This design was run with a modified .lib file in place of the original IHP SG13G2 PDK's. Gate delays, capacitances and power were changed (see the excerpt below), so these are not the results of the original IHP SG13G2. The PDK's .lef, .gds and wire RC files are unchanged.

==> config.mk <==
export PLATFORM = ihp-sg13g2
export DESIGN_NAME = voting_session_ctrl
export DESIGN_NICKNAME = d
export VERILOG_FILES = /design/src/rtl/voting_pkg.sv /design/src/rtl/voting_tally.sv /design/src/rtl/voting_session_ctrl.sv
export SDC_FILE = /design/constraint.sdc
export NUM_CORES = 1
export LEC_CHECK = 0
export ABC_AREA = 1
export BUFFER_PORTS_ARGS = -buffer_cell sg13g2_buf_2
export CAP_MARGIN = 20
export CORE_MARGIN = 20
export CORE_UTILIZATION = 45
export DETAILED_ROUTE_END_ITERATION = 7
export LIB_FILES = /design/modified/sg13g2_stdcell_typ_1p20V_25C.lib
export PLACE_DENSITY = 0.77
export SLEW_MARGIN = 40
export SYNTH_ARGS = -nofsm -noshare
export SYNTH_HDL_FRONTEND = slang
export SYNTH_SLANG_ARGS = --single-unit
==> constraint.sdc <==
create_clock -name clk -period 1.6 [get_ports clk]
set_clock_uncertainty 0.1 [all_clocks]
set_input_delay 0.24 -clock clk [delete_from_list [all_inputs] [get_ports clk]]
set_output_delay 0.24 -clock clk [all_outputs]
set_load 0.03 [all_outputs]
==> src/rtl/voting_pkg.sv <==
// Shared definitions for the voting session controller: state encoding and verdict bit positions.
package voting_pkg;

    localparam logic [1:0] IDLE   = 2'd0;
    localparam logic [1:0] OPEN   = 2'd1;
    localparam logic [1:0] TALLY  = 2'd2;
    localparam logic [1:0] RESULT = 2'd3;

    typedef enum logic [1:0] {
        StIdle   = IDLE,
        StOpen   = OPEN,
        StTally  = TALLY,
        StResult = RESULT
    } state_e;

    localparam int unsigned RES_FAIL = 0;
    localparam int unsigned RES_TIE  = 1;
    localparam int unsigned RES_PASS = 2;

endpackage

==> src/rtl/voting_tally.sv <==
// Combinational ballot counter: yes/no popcounts over accepted ballots and a one-hot verdict.
module voting_tally
    import voting_pkg::*;
#(
    parameter int unsigned N_VOTERS = 4,
    parameter int unsigned CW       = $clog2(N_VOTERS + 1)
) (
    input  logic [N_VOTERS-1:0] ballot,
    input  logic [N_VOTERS-1:0] voted,
    output logic [CW-1:0]       yes_cnt,
    output logic [CW-1:0]       no_cnt,
    output logic [2:0]          verdict
);

    always_comb begin
        yes_cnt = '0;
        no_cnt  = '0;
        for (int i = 0; i < int'(N_VOTERS); i++) begin
            yes_cnt = yes_cnt + CW'(ballot[i] & voted[i]);
            no_cnt  = no_cnt + CW'(~ballot[i] & voted[i]);
        end
        verdict           = '0;
        verdict[RES_PASS] = (yes_cnt > no_cnt);
        verdict[RES_FAIL] = (no_cnt > yes_cnt);
        verdict[RES_TIE]  = (yes_cnt == no_cnt);
    end

endmodule

==> src/rtl/voting_session_ctrl.sv <==
// One-ballot-at-a-time session sequencer: opens on start, locks one vote per voter,
// closes on full turnout or timeout, then holds a registered verdict for a fixed window.
module voting_session_ctrl
    import voting_pkg::*;
#(
    parameter int unsigned N_VOTERS    = 4,
    parameter int unsigned TIMEOUT     = 16,
    parameter int unsigned RESULT_HOLD = 8
) (
    input  logic                            clk,
    input  logic                            rst,
    input  logic                            start,
    input  logic [N_VOTERS-1:0]             yes,
    input  logic [N_VOTERS-1:0]             no,
    output logic                            busy,
    output logic [N_VOTERS-1:0]             voted,
    output logic [$clog2(N_VOTERS+1)-1:0]   yes_cnt,
    output logic [$clog2(N_VOTERS+1)-1:0]   no_cnt,
    output logic [2:0]                      result,
    output logic                            result_valid
);

    localparam int unsigned CW = $clog2(N_VOTERS + 1);
    localparam int unsigned TW = $clog2(TIMEOUT);
    localparam int unsigned HW = $clog2(RESULT_HOLD + 1);

    state_e              state_q, state_d;
    logic [TW-1:0]       timer_q, timer_d;
    logic [HW-1:0]       hold_q, hold_d;
    logic                tally_ph_q, tally_ph_d;
    logic [N_VOTERS-1:0] voted_q, voted_d;
    logic [N_VOTERS-1:0] ballot_q, ballot_d;
    logic [CW-1:0]       yes_cnt_q, yes_cnt_d;
    logic [CW-1:0]       no_cnt_q, no_cnt_d;
    logic [2:0]          result_q, result_d;

    logic [N_VOTERS-1:0] accept;
    logic [CW-1:0]       tally_yes, tally_no;
    logic [2:0]          tally_verdict;

    voting_tally #(
        .N_VOTERS (N_VOTERS),
        .CW       (CW)
    ) u_tally (
        .ballot  (ballot_q),
        .voted   (voted_q),
        .yes_cnt (tally_yes),
        .no_cnt  (tally_no),
        .verdict (tally_verdict)
    );

    // A ballot is taken only from an unlocked voter pressing exactly one button.
    assign accept = ~voted_q & (yes ^ no);

    always_comb begin
        state_d    = state_q;
        timer_d    = timer_q;
        hold_d     = hold_q;
        tally_ph_d = tally_ph_q;
        voted_d    = voted_q;
        ballot_d   = ballot_q;
        yes_cnt_d  = yes_cnt_q;
        no_cnt_d   = no_cnt_q;
        result_d   = result_q;
        unique case (state_q)
            StIdle: begin
                if (start) begin
                    state_d  = StOpen;
                    voted_d  = '0;
                    ballot_d = '0;
                    timer_d  = TW'(TIMEOUT - 1);
                end
            end
            StOpen: begin
                voted_d  = voted_q | accept;
                ballot_d = (ballot_q & ~accept) | (accept & yes);
                timer_d  = timer_q - TW'(1);
                if ((&voted_d) || (timer_q == '0)) begin
                    state_d    = StTally;
                    tally_ph_d = 1'b0;
                end
            end
            StTally: begin
                // Two edges in TALLY put the verdict two cycles after the closing edge.
                if (!tally_ph_q) begin
                    tally_ph_d = 1'b1;
                end else begin
                    state_d   = StResult;
                    yes_cnt_d = tally_yes;
                    no_cnt_d  = tally_no;
                    result_d  = tally_verdict;
                    hold_d    = HW'(RESULT_HOLD - 1);
                end
            end
            StResult: begin
                if (hold_q == '0) begin
                    state_d   = StIdle;
                    yes_cnt_d = '0;
                    no_cnt_d  = '0;
                    result_d  = '0;
                end else begin
                    hold_d = hold_q - HW'(1);
                end
            end
            default: state_d = StIdle;
        endcase
    end

    always_ff @(posedge clk or posedge rst) begin
        if (rst) begin
            state_q    <= StIdle;
            timer_q    <= '0;
            hold_q     <= '0;
            tally_ph_q <= 1'b0;
            voted_q    <= '0;
            ballot_q   <= '0;
            yes_cnt_q  <= '0;
            no_cnt_q   <= '0;
            result_q   <= '0;
        end else begin
            state_q    <= state_d;
            timer_q    <= timer_d;
            hold_q     <= hold_d;
            tally_ph_q <= tally_ph_d;
            voted_q    <= voted_d;
            ballot_q   <= ballot_d;
            yes_cnt_q  <= yes_cnt_d;
            no_cnt_q   <= no_cnt_d;
            result_q   <= result_d;
        end
    end

    assign busy         = (state_q != StIdle);
    assign voted        = voted_q;
    assign yes_cnt      = yes_cnt_q;
    assign no_cnt       = no_cnt_q;
    assign result       = result_q;
    assign result_valid = (state_q == StResult);

endmodule

==> ihp-sg13g2_excerpts/config.mk <==
# From ihp-sg13g2/config.mk (excerpt)
# The design's config.mk overrides what is set with ?=.
export DONT_USE_CELLS += \
sg13g2_lgcp_1 \
sg13g2_sighold \
sg13g2_slgcp_1 \
sg13g2_dfrbp_2
export MIN_ROUTING_LAYER    ?= Metal2
export MAX_ROUTING_LAYER    ?= Metal5
==> ihp-sg13g2_excerpts/tech.lef <==
# From ihp-sg13g2/lef/sg13g2_tech.lef (excerpt)
LAYER Metal2
  TYPE ROUTING ;
  DIRECTION VERTICAL ;
  PITCH 0.48 ;
  WIDTH 0.20 ;
END Metal2
LAYER Metal3
  TYPE ROUTING ;
  DIRECTION HORIZONTAL ;
  PITCH 0.42 ;
  WIDTH 0.20 ;
END Metal3
LAYER Metal4
  TYPE ROUTING ;
  DIRECTION VERTICAL ;
  PITCH 0.48 ;
  WIDTH 0.20 ;
END Metal4
LAYER Metal5
  TYPE ROUTING ;
  DIRECTION HORIZONTAL ;
  PITCH 0.42 ;
  WIDTH 0.20 ;
END Metal5
# From ihp-sg13g2/lef/sg13g2_stdcell.lef (excerpt)
SITE CoreSite
  CLASS CORE ;
  SIZE 0.48 BY 3.78 ;
END CoreSite
==> ihp-sg13g2_excerpts/setRC.tcl <==
# From ihp-sg13g2/setRC.tcl (excerpt)
# Resistance in kohm and capacitance in pF, per um of wire. Final timing uses extracted values instead.
set_layer_rc -layer Metal2 -resistance 2.53519E-03 -capacitance 1.69121E-04
set_layer_rc -layer Metal3 -resistance 1.54329E-03 -capacitance 1.82832E-04
set_layer_rc -layer Metal4 -resistance 6.31424E-04 -capacitance 1.66454E-04
set_layer_rc -layer Metal5 -resistance 6.84051E-04 -capacitance 8.57431E-05
set_wire_rc -signal -resistance 2.07259E-03 -capacitance 1.73072E-04
set_wire_rc -clock -resistance 2.48603E-03 -capacitance 1.44812E-04
==> ihp-sg13g2_excerpts/modified/cells.lib <==
/* Modified .lib (not the original IHP SG13G2 values) */
/* Excerpt of the modified library that the flow read. It holds, for a selection of cell families,
   the type with the most total area after synthesis. It also covers part of the worst setup path
   after layout. Some of that path's arcs have their delay table, with only the index points near
   the path's slews and loads. Where several tables fit an arc's edges, the slowest sets its delay;
   tables that set no delay on this path are left out. The other tables are samples, cut to their
   first index points. Other cells, attributes and tables are omitted. */
/* /design/modified/sg13g2_stdcell_typ_1p20V_25C.lib (modified) */
library (sg13g2_stdcell_typ_1p20V_25C) {
  delay_model : table_lookup;
  capacitive_load_unit (1,pf);
  leakage_power_unit : "1pW";
  time_unit : "1ns";
  voltage_unit : "1V";
  nom_voltage : 1.2;
  power_lut_template (POWER_7x7ds1) {
    variable_1 : input_transition_time;
    variable_2 : total_output_net_capacitance;
  }
  lu_table_template (TIMING_DELAY_7x7ds1) {
    variable_1 : input_net_transition;
    variable_2 : total_output_net_capacitance;
  }
  power_lut_template (passive_POWER_7x1ds1) {
    variable_1 : input_transition_time;
  }
  cell (sg13g2_a22oi_1) {
    area : 10.8486;
    cell_leakage_power : 329.11;
    pin (Y) {
      direction : "output";
      function : "!((A1*A2)+(B1*B2))";
      timing () {
        related_pin : "A1";
        timing_sense : negative_unate;
        timing_type : combinational;
        cell_rise (TIMING_DELAY_7x7ds1) {
          index_1 ("0.0186, 0.0966");
          index_2 ("0.001, 0.0234, 0.039");
          values ( \
            "0.0670534, 0.230082, 0.341919", \
            "0.101715, 0.271381, 0.383681" \
          );
        }
      }
    }
    pin (A1) {
      direction : "input";
      capacitance : 0.00344501;
    }
    pin (A2) {
      direction : "input";
      capacitance : 0.00343622;
    }
    pin (B1) {
      direction : "input";
      capacitance : 0.00337204;
    }
    pin (B2) {
      direction : "input";
      capacitance : 0.00334708;
    }
  }
  cell (sg13g2_and2_1) {
    area : 9.072;
    cell_leakage_power : 200.911;
    pin (X) {
      direction : "output";
      function : "(A*B)";
      timing () {
        related_pin : "A";
        timing_sense : positive_unate;
        timing_type : combinational;
        cell_rise (TIMING_DELAY_7x7ds1) {
          index_1 ("0.0186, 0.0966");
          index_2 ("0.001, 0.0234, 0.039");
          values ( \
            "0.0875127, 0.178308, 0.235996", \
            "0.130003, 0.222083, 0.279671" \
          );
        }
      }
    }
    pin (A) {
      direction : "input";
      capacitance : 0.00244086;
    }
    pin (B) {
      direction : "input";
      capacitance : 0.00243468;
    }
  }
  cell (sg13g2_buf_1) {
    area : 7.2576;
    cell_leakage_power : 294.546;
    pin (X) {
      direction : "output";
      function : "A";
      timing () {
        related_pin : "A";
        timing_sense : positive_unate;
        timing_type : combinational;
        cell_rise (TIMING_DELAY_7x7ds1) {
          index_1 ("0.0186, 0.0966, 0.174");
          index_2 ("0.001, 0.0234, 0.039");
          values ( \
            "0.0695813, 0.161441, 0.222447", \
            "0.116164, 0.208919, 0.270025", \
            "0.145303, 0.239091, 0.30008" \
          );
        }
      }
    }
    pin (A) {
      direction : "input";
      capacitance : 0.00167491;
    }
  }
  cell (sg13g2_dfrbpq_1) {
    area : 48.9888;
    cell_leakage_power : 898.508;
    pin (Q) {
      direction : "output";
      function : "IQ";
    }
    pin (CLK) {
      direction : "input";
      capacitance : 0.00268659;
      internal_power () {
        rise_power (passive_POWER_7x1ds1) {
          index_1 ("0.0186, 0.0966, 0.174");
          values ( \
            "0.0135876, 0.0131124, 0.0131449" \
          );
        }
      }
    }
    pin (D) {
      direction : "input";
      capacitance : 0.00137703;
    }
    pin (RESET_B) {
      direction : "input";
      capacitance : 0.00493406;
    }
    ff (IQ,IQN) {
      clear : "RESET_B'";
      clocked_on : "CLK";
      next_state : "D";
    }
  }
  cell (sg13g2_dfrbpq_2) {
    area : 50.8032;
    pin (Q) {
      direction : "output";
      function : "IQ";
      timing () {
        related_pin : "CLK";
        timing_sense : non_unate;
        timing_type : rising_edge;
        cell_rise (TIMING_DELAY_7x7ds1) {
          index_1 ("0.0186, 0.0966");
          index_2 ("0.001, 0.0468");
          values ( \
            "0.182552, 0.260777", \
            "0.223481, 0.301696" \
          );
        }
      }
    }
    pin (CLK) {
      direction : "input";
      capacitance : 0.00269569;
    }
    pin (D) {
      direction : "input";
      capacitance : 0.00138058;
    }
    pin (RESET_B) {
      direction : "input";
      capacitance : 0.0049768;
    }
    ff (IQ,IQN) {
      clear : "RESET_B'";
      clocked_on : "CLK";
      next_state : "D";
    }
  }
  cell (sg13g2_inv_1) {
    area : 5.4432;
    cell_leakage_power : 176.409;
    pin (Y) {
      direction : "output";
      function : "!(A)";
      timing () {
        related_pin : "A";
        timing_sense : negative_unate;
        timing_type : combinational;
        cell_rise (TIMING_DELAY_7x7ds1) {
          index_1 ("0.0186, 0.0966, 0.174");
          index_2 ("0.001, 0.0234");
          values ( \
            "0.0199478, 0.08235", \
            "0.0386384, 0.123558", \
            "0.0479755, 0.156199" \
          );
        }
      }
    }
    pin (A) {
      direction : "input";
      capacitance : 0.00263805;
    }
  }
  cell (sg13g2_nand2_1) {
    area : 7.2576;
    cell_leakage_power : 109.682;
    pin (Y) {
      direction : "output";
      function : "!(A*B)";
      timing () {
        related_pin : "B";
        timing_sense : negative_unate;
        timing_type : combinational;
        cell_rise (TIMING_DELAY_7x7ds1) {
          index_1 ("0.0186, 0.0966, 0.174");
          index_2 ("0.001, 0.0234, 0.039");
          values ( \
            "0.0346876, 0.11821, 0.174932", \
            "0.0684299, 0.17485, 0.233197", \
            "0.0863786, 0.220211, 0.284863" \
          );
        }
      }
      internal_power () {
        related_pin : "B";
        rise_power (POWER_7x7ds1) {
          index_1 ("0.0186, 0.0966");
          index_2 ("0.001, 0.0234, 0.039");
          values ( \
            "0.00153452, 0.00165058, 0.00163117", \
            "0.00141451, 0.0015435, 0.00154758" \
          );
        }
      }
    }
    pin (A) {
      direction : "input";
      capacitance : 0.00242418;
    }
    pin (B) {
      direction : "input";
      capacitance : 0.00250162;
    }
  }
  cell (sg13g2_nand2_2) {
    area : 10.8864;
    pin (Y) {
      direction : "output";
      function : "!(A*B)";
      timing () {
        related_pin : "A";
        timing_sense : negative_unate;
        timing_type : combinational;
        cell_fall (TIMING_DELAY_7x7ds1) {
          index_1 ("0.0186, 0.0966");
          index_2 ("0.001, 0.0468");
          values ( \
            "0.0363643, 0.168318", \
            "0.0637501, 0.222549" \
          );
        }
      }
    }
    pin (A) {
      direction : "input";
      capacitance : 0.00469696;
    }
    pin (B) {
      direction : "input";
      capacitance : 0.00479903;
    }
  }
  cell (sg13g2_nor2_1) {
    area : 7.2576;
    cell_leakage_power : 114.434;
    pin (Y) {
      direction : "output";
      function : "!(A+B)";
      timing () {
        related_pin : "A";
        timing_sense : negative_unate;
        timing_type : combinational;
        cell_rise (TIMING_DELAY_7x7ds1) {
          index_1 ("0.0186, 0.0966, 0.174");
          index_2 ("0.001, 0.0234");
          values ( \
            "0.0515959, 0.212688", \
            "0.080701, 0.250969", \
            "0.0965156, 0.284371" \
          );
        }
      }
    }
    pin (A) {
      direction : "input";
      capacitance : 0.00288865;
    }
    pin (B) {
      direction : "input";
      capacitance : 0.00277311;
    }
  }
  cell (sg13g2_o21ai_1) {
    area : 9.072;
    cell_leakage_power : 197.558;
    pin (Y) {
      direction : "output";
      function : "!((A1+A2)*B1)";
      timing () {
        related_pin : "A2";
        timing_sense : negative_unate;
        timing_type : combinational;
        cell_rise (TIMING_DELAY_7x7ds1) {
          index_1 ("0.0186, 0.0966, 0.174");
          index_2 ("0.001, 0.0234");
          values ( \
            "0.0584838, 0.216364", \
            "0.0878974, 0.251992", \
            "0.108542, 0.286795" \
          );
        }
      }
      timing () {
        related_pin : "B1";
        timing_sense : negative_unate;
        timing_type : combinational;
        when : "(!A1 * A2)";
        cell_fall (TIMING_DELAY_7x7ds1) {
          index_1 ("0.0186, 0.0966");
          index_2 ("0.001, 0.0234, 0.039");
          values ( \
            "0.0305325, 0.125421, 0.189685", \
            "0.0513187, 0.164905, 0.230136" \
          );
        }
      }
      internal_power () {
        related_pin : "B1";
        rise_power (POWER_7x7ds1) {
          index_1 ("0.0186, 0.0966, 0.174");
          index_2 ("0.001, 0.0234");
          values ( \
            "0.00248564, 0.00323941", \
            "0.00226054, 0.00289299", \
            "0.00247817, 0.00268068" \
          );
        }
      }
    }
    pin (A1) {
      direction : "input";
      capacitance : 0.00246123;
    }
    pin (A2) {
      direction : "input";
      capacitance : 0.00243864;
    }
    pin (B1) {
      direction : "input";
      capacitance : 0.00234303;
    }
  }
  cell (sg13g2_or2_1) {
    area : 9.072;
    cell_leakage_power : 287.238;
    pin (X) {
      direction : "output";
      function : "(A+B)";
      timing () {
        related_pin : "B";
        timing_sense : positive_unate;
        timing_type : combinational;
        cell_rise (TIMING_DELAY_7x7ds1) {
          index_1 ("0.0966, 0.174, 0.3294");
          index_2 ("0.001, 0.0234");
          values ( \
            "0.0673644, 0.119096", \
            "0.0840785, 0.136467", \
            "0.107189, 0.162284" \
          );
        }
      }
    }
    pin (A) {
      direction : "input";
      capacitance : 0.00209844;
    }
    pin (B) {
      direction : "input";
      capacitance : 0.00195255;
    }
  }
  cell (sg13g2_xnor2_1) {
    area : 14.5152;
    cell_leakage_power : 397.325;
    pin (Y) {
      direction : "output";
      function : "!(A^B)";
      timing () {
        related_pin : "A";
        timing_sense : non_unate;
        timing_type : combinational;
        cell_rise (TIMING_DELAY_7x7ds1) {
          index_1 ("0.0186, 0.0966, 0.174");
          index_2 ("0.001, 0.0234, 0.039");
          values ( \
            "0.0620116, 0.212513, 0.315036", \
            "0.0934091, 0.249185, 0.352122", \
            "0.112914, 0.280858, 0.384685" \
          );
        }
      }
    }
    pin (A) {
      direction : "input";
      capacitance : 0.00550935;
    }
    pin (B) {
      direction : "input";
      capacitance : 0.00498654;
    }
  }
}
# results with the modified .lib
# The excerpt's cells in the synthesized netlist
[synth_cells_by_type]
columns = ["lib_cell", "count", "area_um2"]
rows = [
  ["dfrbpq_1", 28, 1371.7],
  ["nand2_1", 38, 275.8],
  ["o21ai_1", 25, 226.8],
  ["inv_1", 30, 163.3],
  ["xnor2_1", 11, 159.7],
  ["nor2_1", 11, 79.8],
  ["nand2_2", 5, 54.4],
  ["a22oi_1", 5, 54.2],
  ["and2_1", 3, 27.2],
  ["or2_1", 2, 18.1],
  ["buf_1", 1, 7.3],
  ["other types (11)", 36, 362.9],
  ["all cells", 195, 2801.2],
]

# Cell delays on the worst setup path of the routed design
# Extracted parasitics: loads include the wires, and delays are computed at the effective capacitance, not at the whole load.
[layout_launch]
path_kind = "reg-to-reg"
launch_clock_arrival_ns = 0.2746
[layout_arcs]
columns = ["lib_cell", "arc", "edge_in_out", "wire_delay_in_ns", "input_slew_ns", "fanout", "output_load_pF", "arc_delay_ns", "out_arrival_ns"]
rows = [
  ["dfrbpq_2", "CLK -> Q", "rise -> rise", 0.0000, 0.0681, 4, 0.0194, 0.2398, 0.5145],
  ["nand2_2", "A -> Y", "rise -> fall", 0.0001, 0.0563, 3, 0.0122, 0.0851, 0.5997],
  ["xnor2_1", "A -> Y", "fall -> rise", 0.0001, 0.0687, 2, 0.0143, 0.1734, 0.7732],
  ["xnor2_1", "A -> Y", "rise -> rise", 0.0002, 0.1670, 3, 0.0137, 0.2059, 0.9793],
  ["xnor2_1", "A -> Y", "rise -> rise", 0.0001, 0.1684, 3, 0.0109, 0.1851, 1.1645],
  ["or2_1", "B -> X", "rise -> rise", 0.0000, 0.1476, 1, 0.0031, 0.0833, 1.2478],
  ["o21ai_1", "B1 -> Y", "rise -> fall", 0.0000, 0.0217, 3, 0.0126, 0.0806, 1.3284],
  ["nand2_1", "B -> Y", "fall -> rise", 0.0001, 0.0892, 1, 0.0065, 0.0907, 1.4192],
  ["nand2_2", "A -> Y", "rise -> fall", 0.0001, 0.0669, 1, 0.0036, 0.0616, 1.4809],
  ["o21ai_1", "A2 -> Y", "fall -> rise", 0.0000, 0.0463, 1, 0.0025, 0.0795, 1.5604],
]
[layout_path_end]
t_arrival_ns = 1.5604
t_required_ns = 1.6386
path_slack_ns = 0.0781

# results with the modified .lib
==> results.cfg <==
[run_status]
outcome = complete, no violations

[clock_network]
holdBufCountCts = 0
cts_root_buf = buf_4
h-tree-depth = 2
cts_inserted_buffers = 5
clkSinkCount = 28
path_clk_slew_ps = 70
cts_tree = done
worstSkewPairLatency_ps = 270
cts_buffer_depth = 2

[global_routing]
grt_max_degree = 9
grt-ovfl-total = 0
grt_usage_pct = 4.63
grt_pass1_vias = 1337
grt_pass1_wl_um = 7330
antenna_found_initial = 0

[cells_and_area]
multi_input_area_um2 = 1260
seq_area_um2 = 1380
stdcell_area_um2 = 3220
syn2layout_area_growth_pct = 15.0
drive_gt1_share_pct = 20.1
final_common_cell = nand2_1
final_cell_mix = nand2_1, inv_1, o21ai_1, buf_2, dfrbpq_1
antenna_cells = 0
nFillCells = 338
fin_nets = 252
final_cells = 239

[sta]
relSlewSlack_pct = 89.2
setup_viol = 0
holdWs_ps = 215
rsz0062_at_grt = true
max_slew.worst_pin.slew_ps = 270
drv_fanout = 0
slew_viol_final = 0
fmax_mhz = 657
period_minus_slack_ps = 1520
period_share_pct = 95.1
final_hold_viol_count = 0

[setup_path]
path_max_fanout = 4
cp_data_arrival_time_ps = 1560
cpMaxStageDelayCell = dfrbpq_2
cp-start-kind = flop
path_cells = nand2_2, xnor2_1, xnor2_1, xnor2_1, or2_1, o21ai_1, nand2_1, nand2_2, o21ai_1
cpPeakStageDelay_ps = 240
crit_path_end_kind = flop
critPathKind = flop to flop
cp.required_ps = 1640
crit_top_cell = xnor2_1

[detailed_routing]
wl_metal3_um = 2030
first_pass_iters = 4
wirelength_um = 4490
drt_iter0_markers = 52
vias = 1313
wl_metal2_um = 2370
ant_nets = 0
post_drt_wl_per_cell_um = 18.8
viasPerCell = 5.49
drc = 0
route.metal4.wl_um = 97

[die]
die_height_um = 119
fp.dieW_um = 119
dieArea_um2 = 14100
core_um2 = 5950
rows = 20
start_util_pct = 47.1
pin_count = 26
taps = 0

[place]
portBuffers = 25
place_area_um2 = 3090
post-place-cells = 228
gp_congestion = 0.500
dpl.hpwl_um = 3660

[pwr]
p_leak_nw = 367
intPower_mw = 2.28
power.density_nw_per_um2 = 1020
pwr-share-seq_pct = 52.5
switching_power_mw = 1.00
clockPowerShare_pct = 7.8
swShare_pct = 30.5
vdd_drop_max_v = 0.00585
pwr-share-comb_pct = 39.7
total_power_mw = 3.28

[synth]
postSynthAreaPerCell_um2 = 14.4
netlist.area_leader.share_pct = 49.0
ys_ff_latch = 28
yosys_warnings = 1
ys_top_cells_by_area = dfrbpq_1, nand2_1, o21ai_1
mappedNetlistArea_um2 = 2800
synth_cells = 195
ys_seq_area_share_pct = 49.0
yosysTopAreaCell = dfrbpq_1
synth_nets = 206
synth_cell_types = 22

[run]
maxCapViolations = 0

[min_path]
worstHoldPathType = primary input to flop
==> power by group through the flow <==
stage                     registers, mW  clock network, mW  logic, mW
after CTS                          1.72              0.271       1.25
after floorplan                    1.82                  0      0.835
after global routing               1.75              0.294       1.47
final                              1.72              0.257       1.30
after detailed placement           1.74                  0       1.25
after global placement             1.73                  0       1.23
==> stage by stage <==
stage          setup slack [ps]  TNS (ps)  utilization [%]
2_1_floorplan               114         0                -
3_3_place_gp                140         0             51.9
3_5_place_dp               70.9         0             51.9
4_1_cts                    37.4         0             53.1
5_1_grt                   -56.6      -146             54.1
6_report                   78.1         0             54.1
==> registers in the layout, indices dropped and copies added (netlist names) <==
name and cells:
ballot_q 4, hold_q 4, no_cnt 3, result 3
state_q 2, tally_ph_q 1, timer_q 4, voted 4
yes_cnt 3
==> what timing repair did <==
action | in CTS | in global routing
setup buffers | 0 | 6
hold endpoints to repair | 0 | 0
resized for setup | 0 | 7
setup endpoints to repair | 0 | 3
==> cell usage after synthesis <==
| cell type | n |
|---|---|
| o21ai_1 | 25 |
| or4_1 | 1 |
| inv_1 | 30 |
| nor2_1 | 11 |
| nand2b_1 | 5 |
| nand2_2 | 5 |
| nor2b_1 | 1 |
| xnor2_1 | 11 |
| a22oi_1 | 5 |
| or2_1 | 2 |
| nand3b_1 | 4 |
| buf_1 | 1 |
| nand3_1 | 8 |
| nor4_1 | 1 |
| dfrbpq_1 | 28 |
| inv_2 | 2 |
| a21oi_1 | 5 |
| a21o_1 | 3 |
| nand2_1 | 38 |
| and2_1 | 3 |
| nor2_2 | 4 |
| nor3_1 | 2 |
==> path summary, 6_finish.rpt <==
check / start / endpoint / slack (ps) / depth (start not counted)
min in group asynchronous: rst / hold_q[2] / 230 / 2
worst min register to register: hold_q[2] / hold_q[2] / 220 / 2
max in group asynchronous: rst / no_cnt[0] / 790 / 3
worst max register to register: voted[1] / result[2] / 80 / 9
worst max-delay path: voted[1] / result[2] / 80 / 9
worst min-delay path: start / timer_q[0] / 220 / 4
==> layout make-up <==
type | instances | share of cell area (%)
inverters | 32 | 5.52
multi-input cells | 134 | 39.0
repair buffers | 40 | 10.4
flip-flops and latches | 28 | 42.8
clock buffers | 5 | 2.25
==> worst max-delay path: cells and delay by family, from the launching register on <==
family           cells  cell delay, ps
flip-flops           1             240
XOR/XNOR             3             570
AND/OR/NAND/NOR      4             320
AO/OA/AOI/OAI        2             160
==> kinds of logic after synthesis <==
logic type / Yosys count / share of synthesized area, %
AOI/OAI and AO/OA: 38 / 13.0
xor gates and xnor gates: 11 / 5.70
DFF: 28 / 49.0
buffers and inverters: 33 / 6.61
and+or+nand+nor: 85 / 25.7
==> routing by layer <==
metal | global-route usage, % | part of all wire, % | vias to the layer above
Metal2 | 10.9 | 53 | 558
Metal5 | 0 | 0 | -
Metal3 | 7.98 | 45 | 18
Metal1 | - | - | 737
Metal4 | 0 | 2.2 | 0
Power figures use the tool's default switching activity.
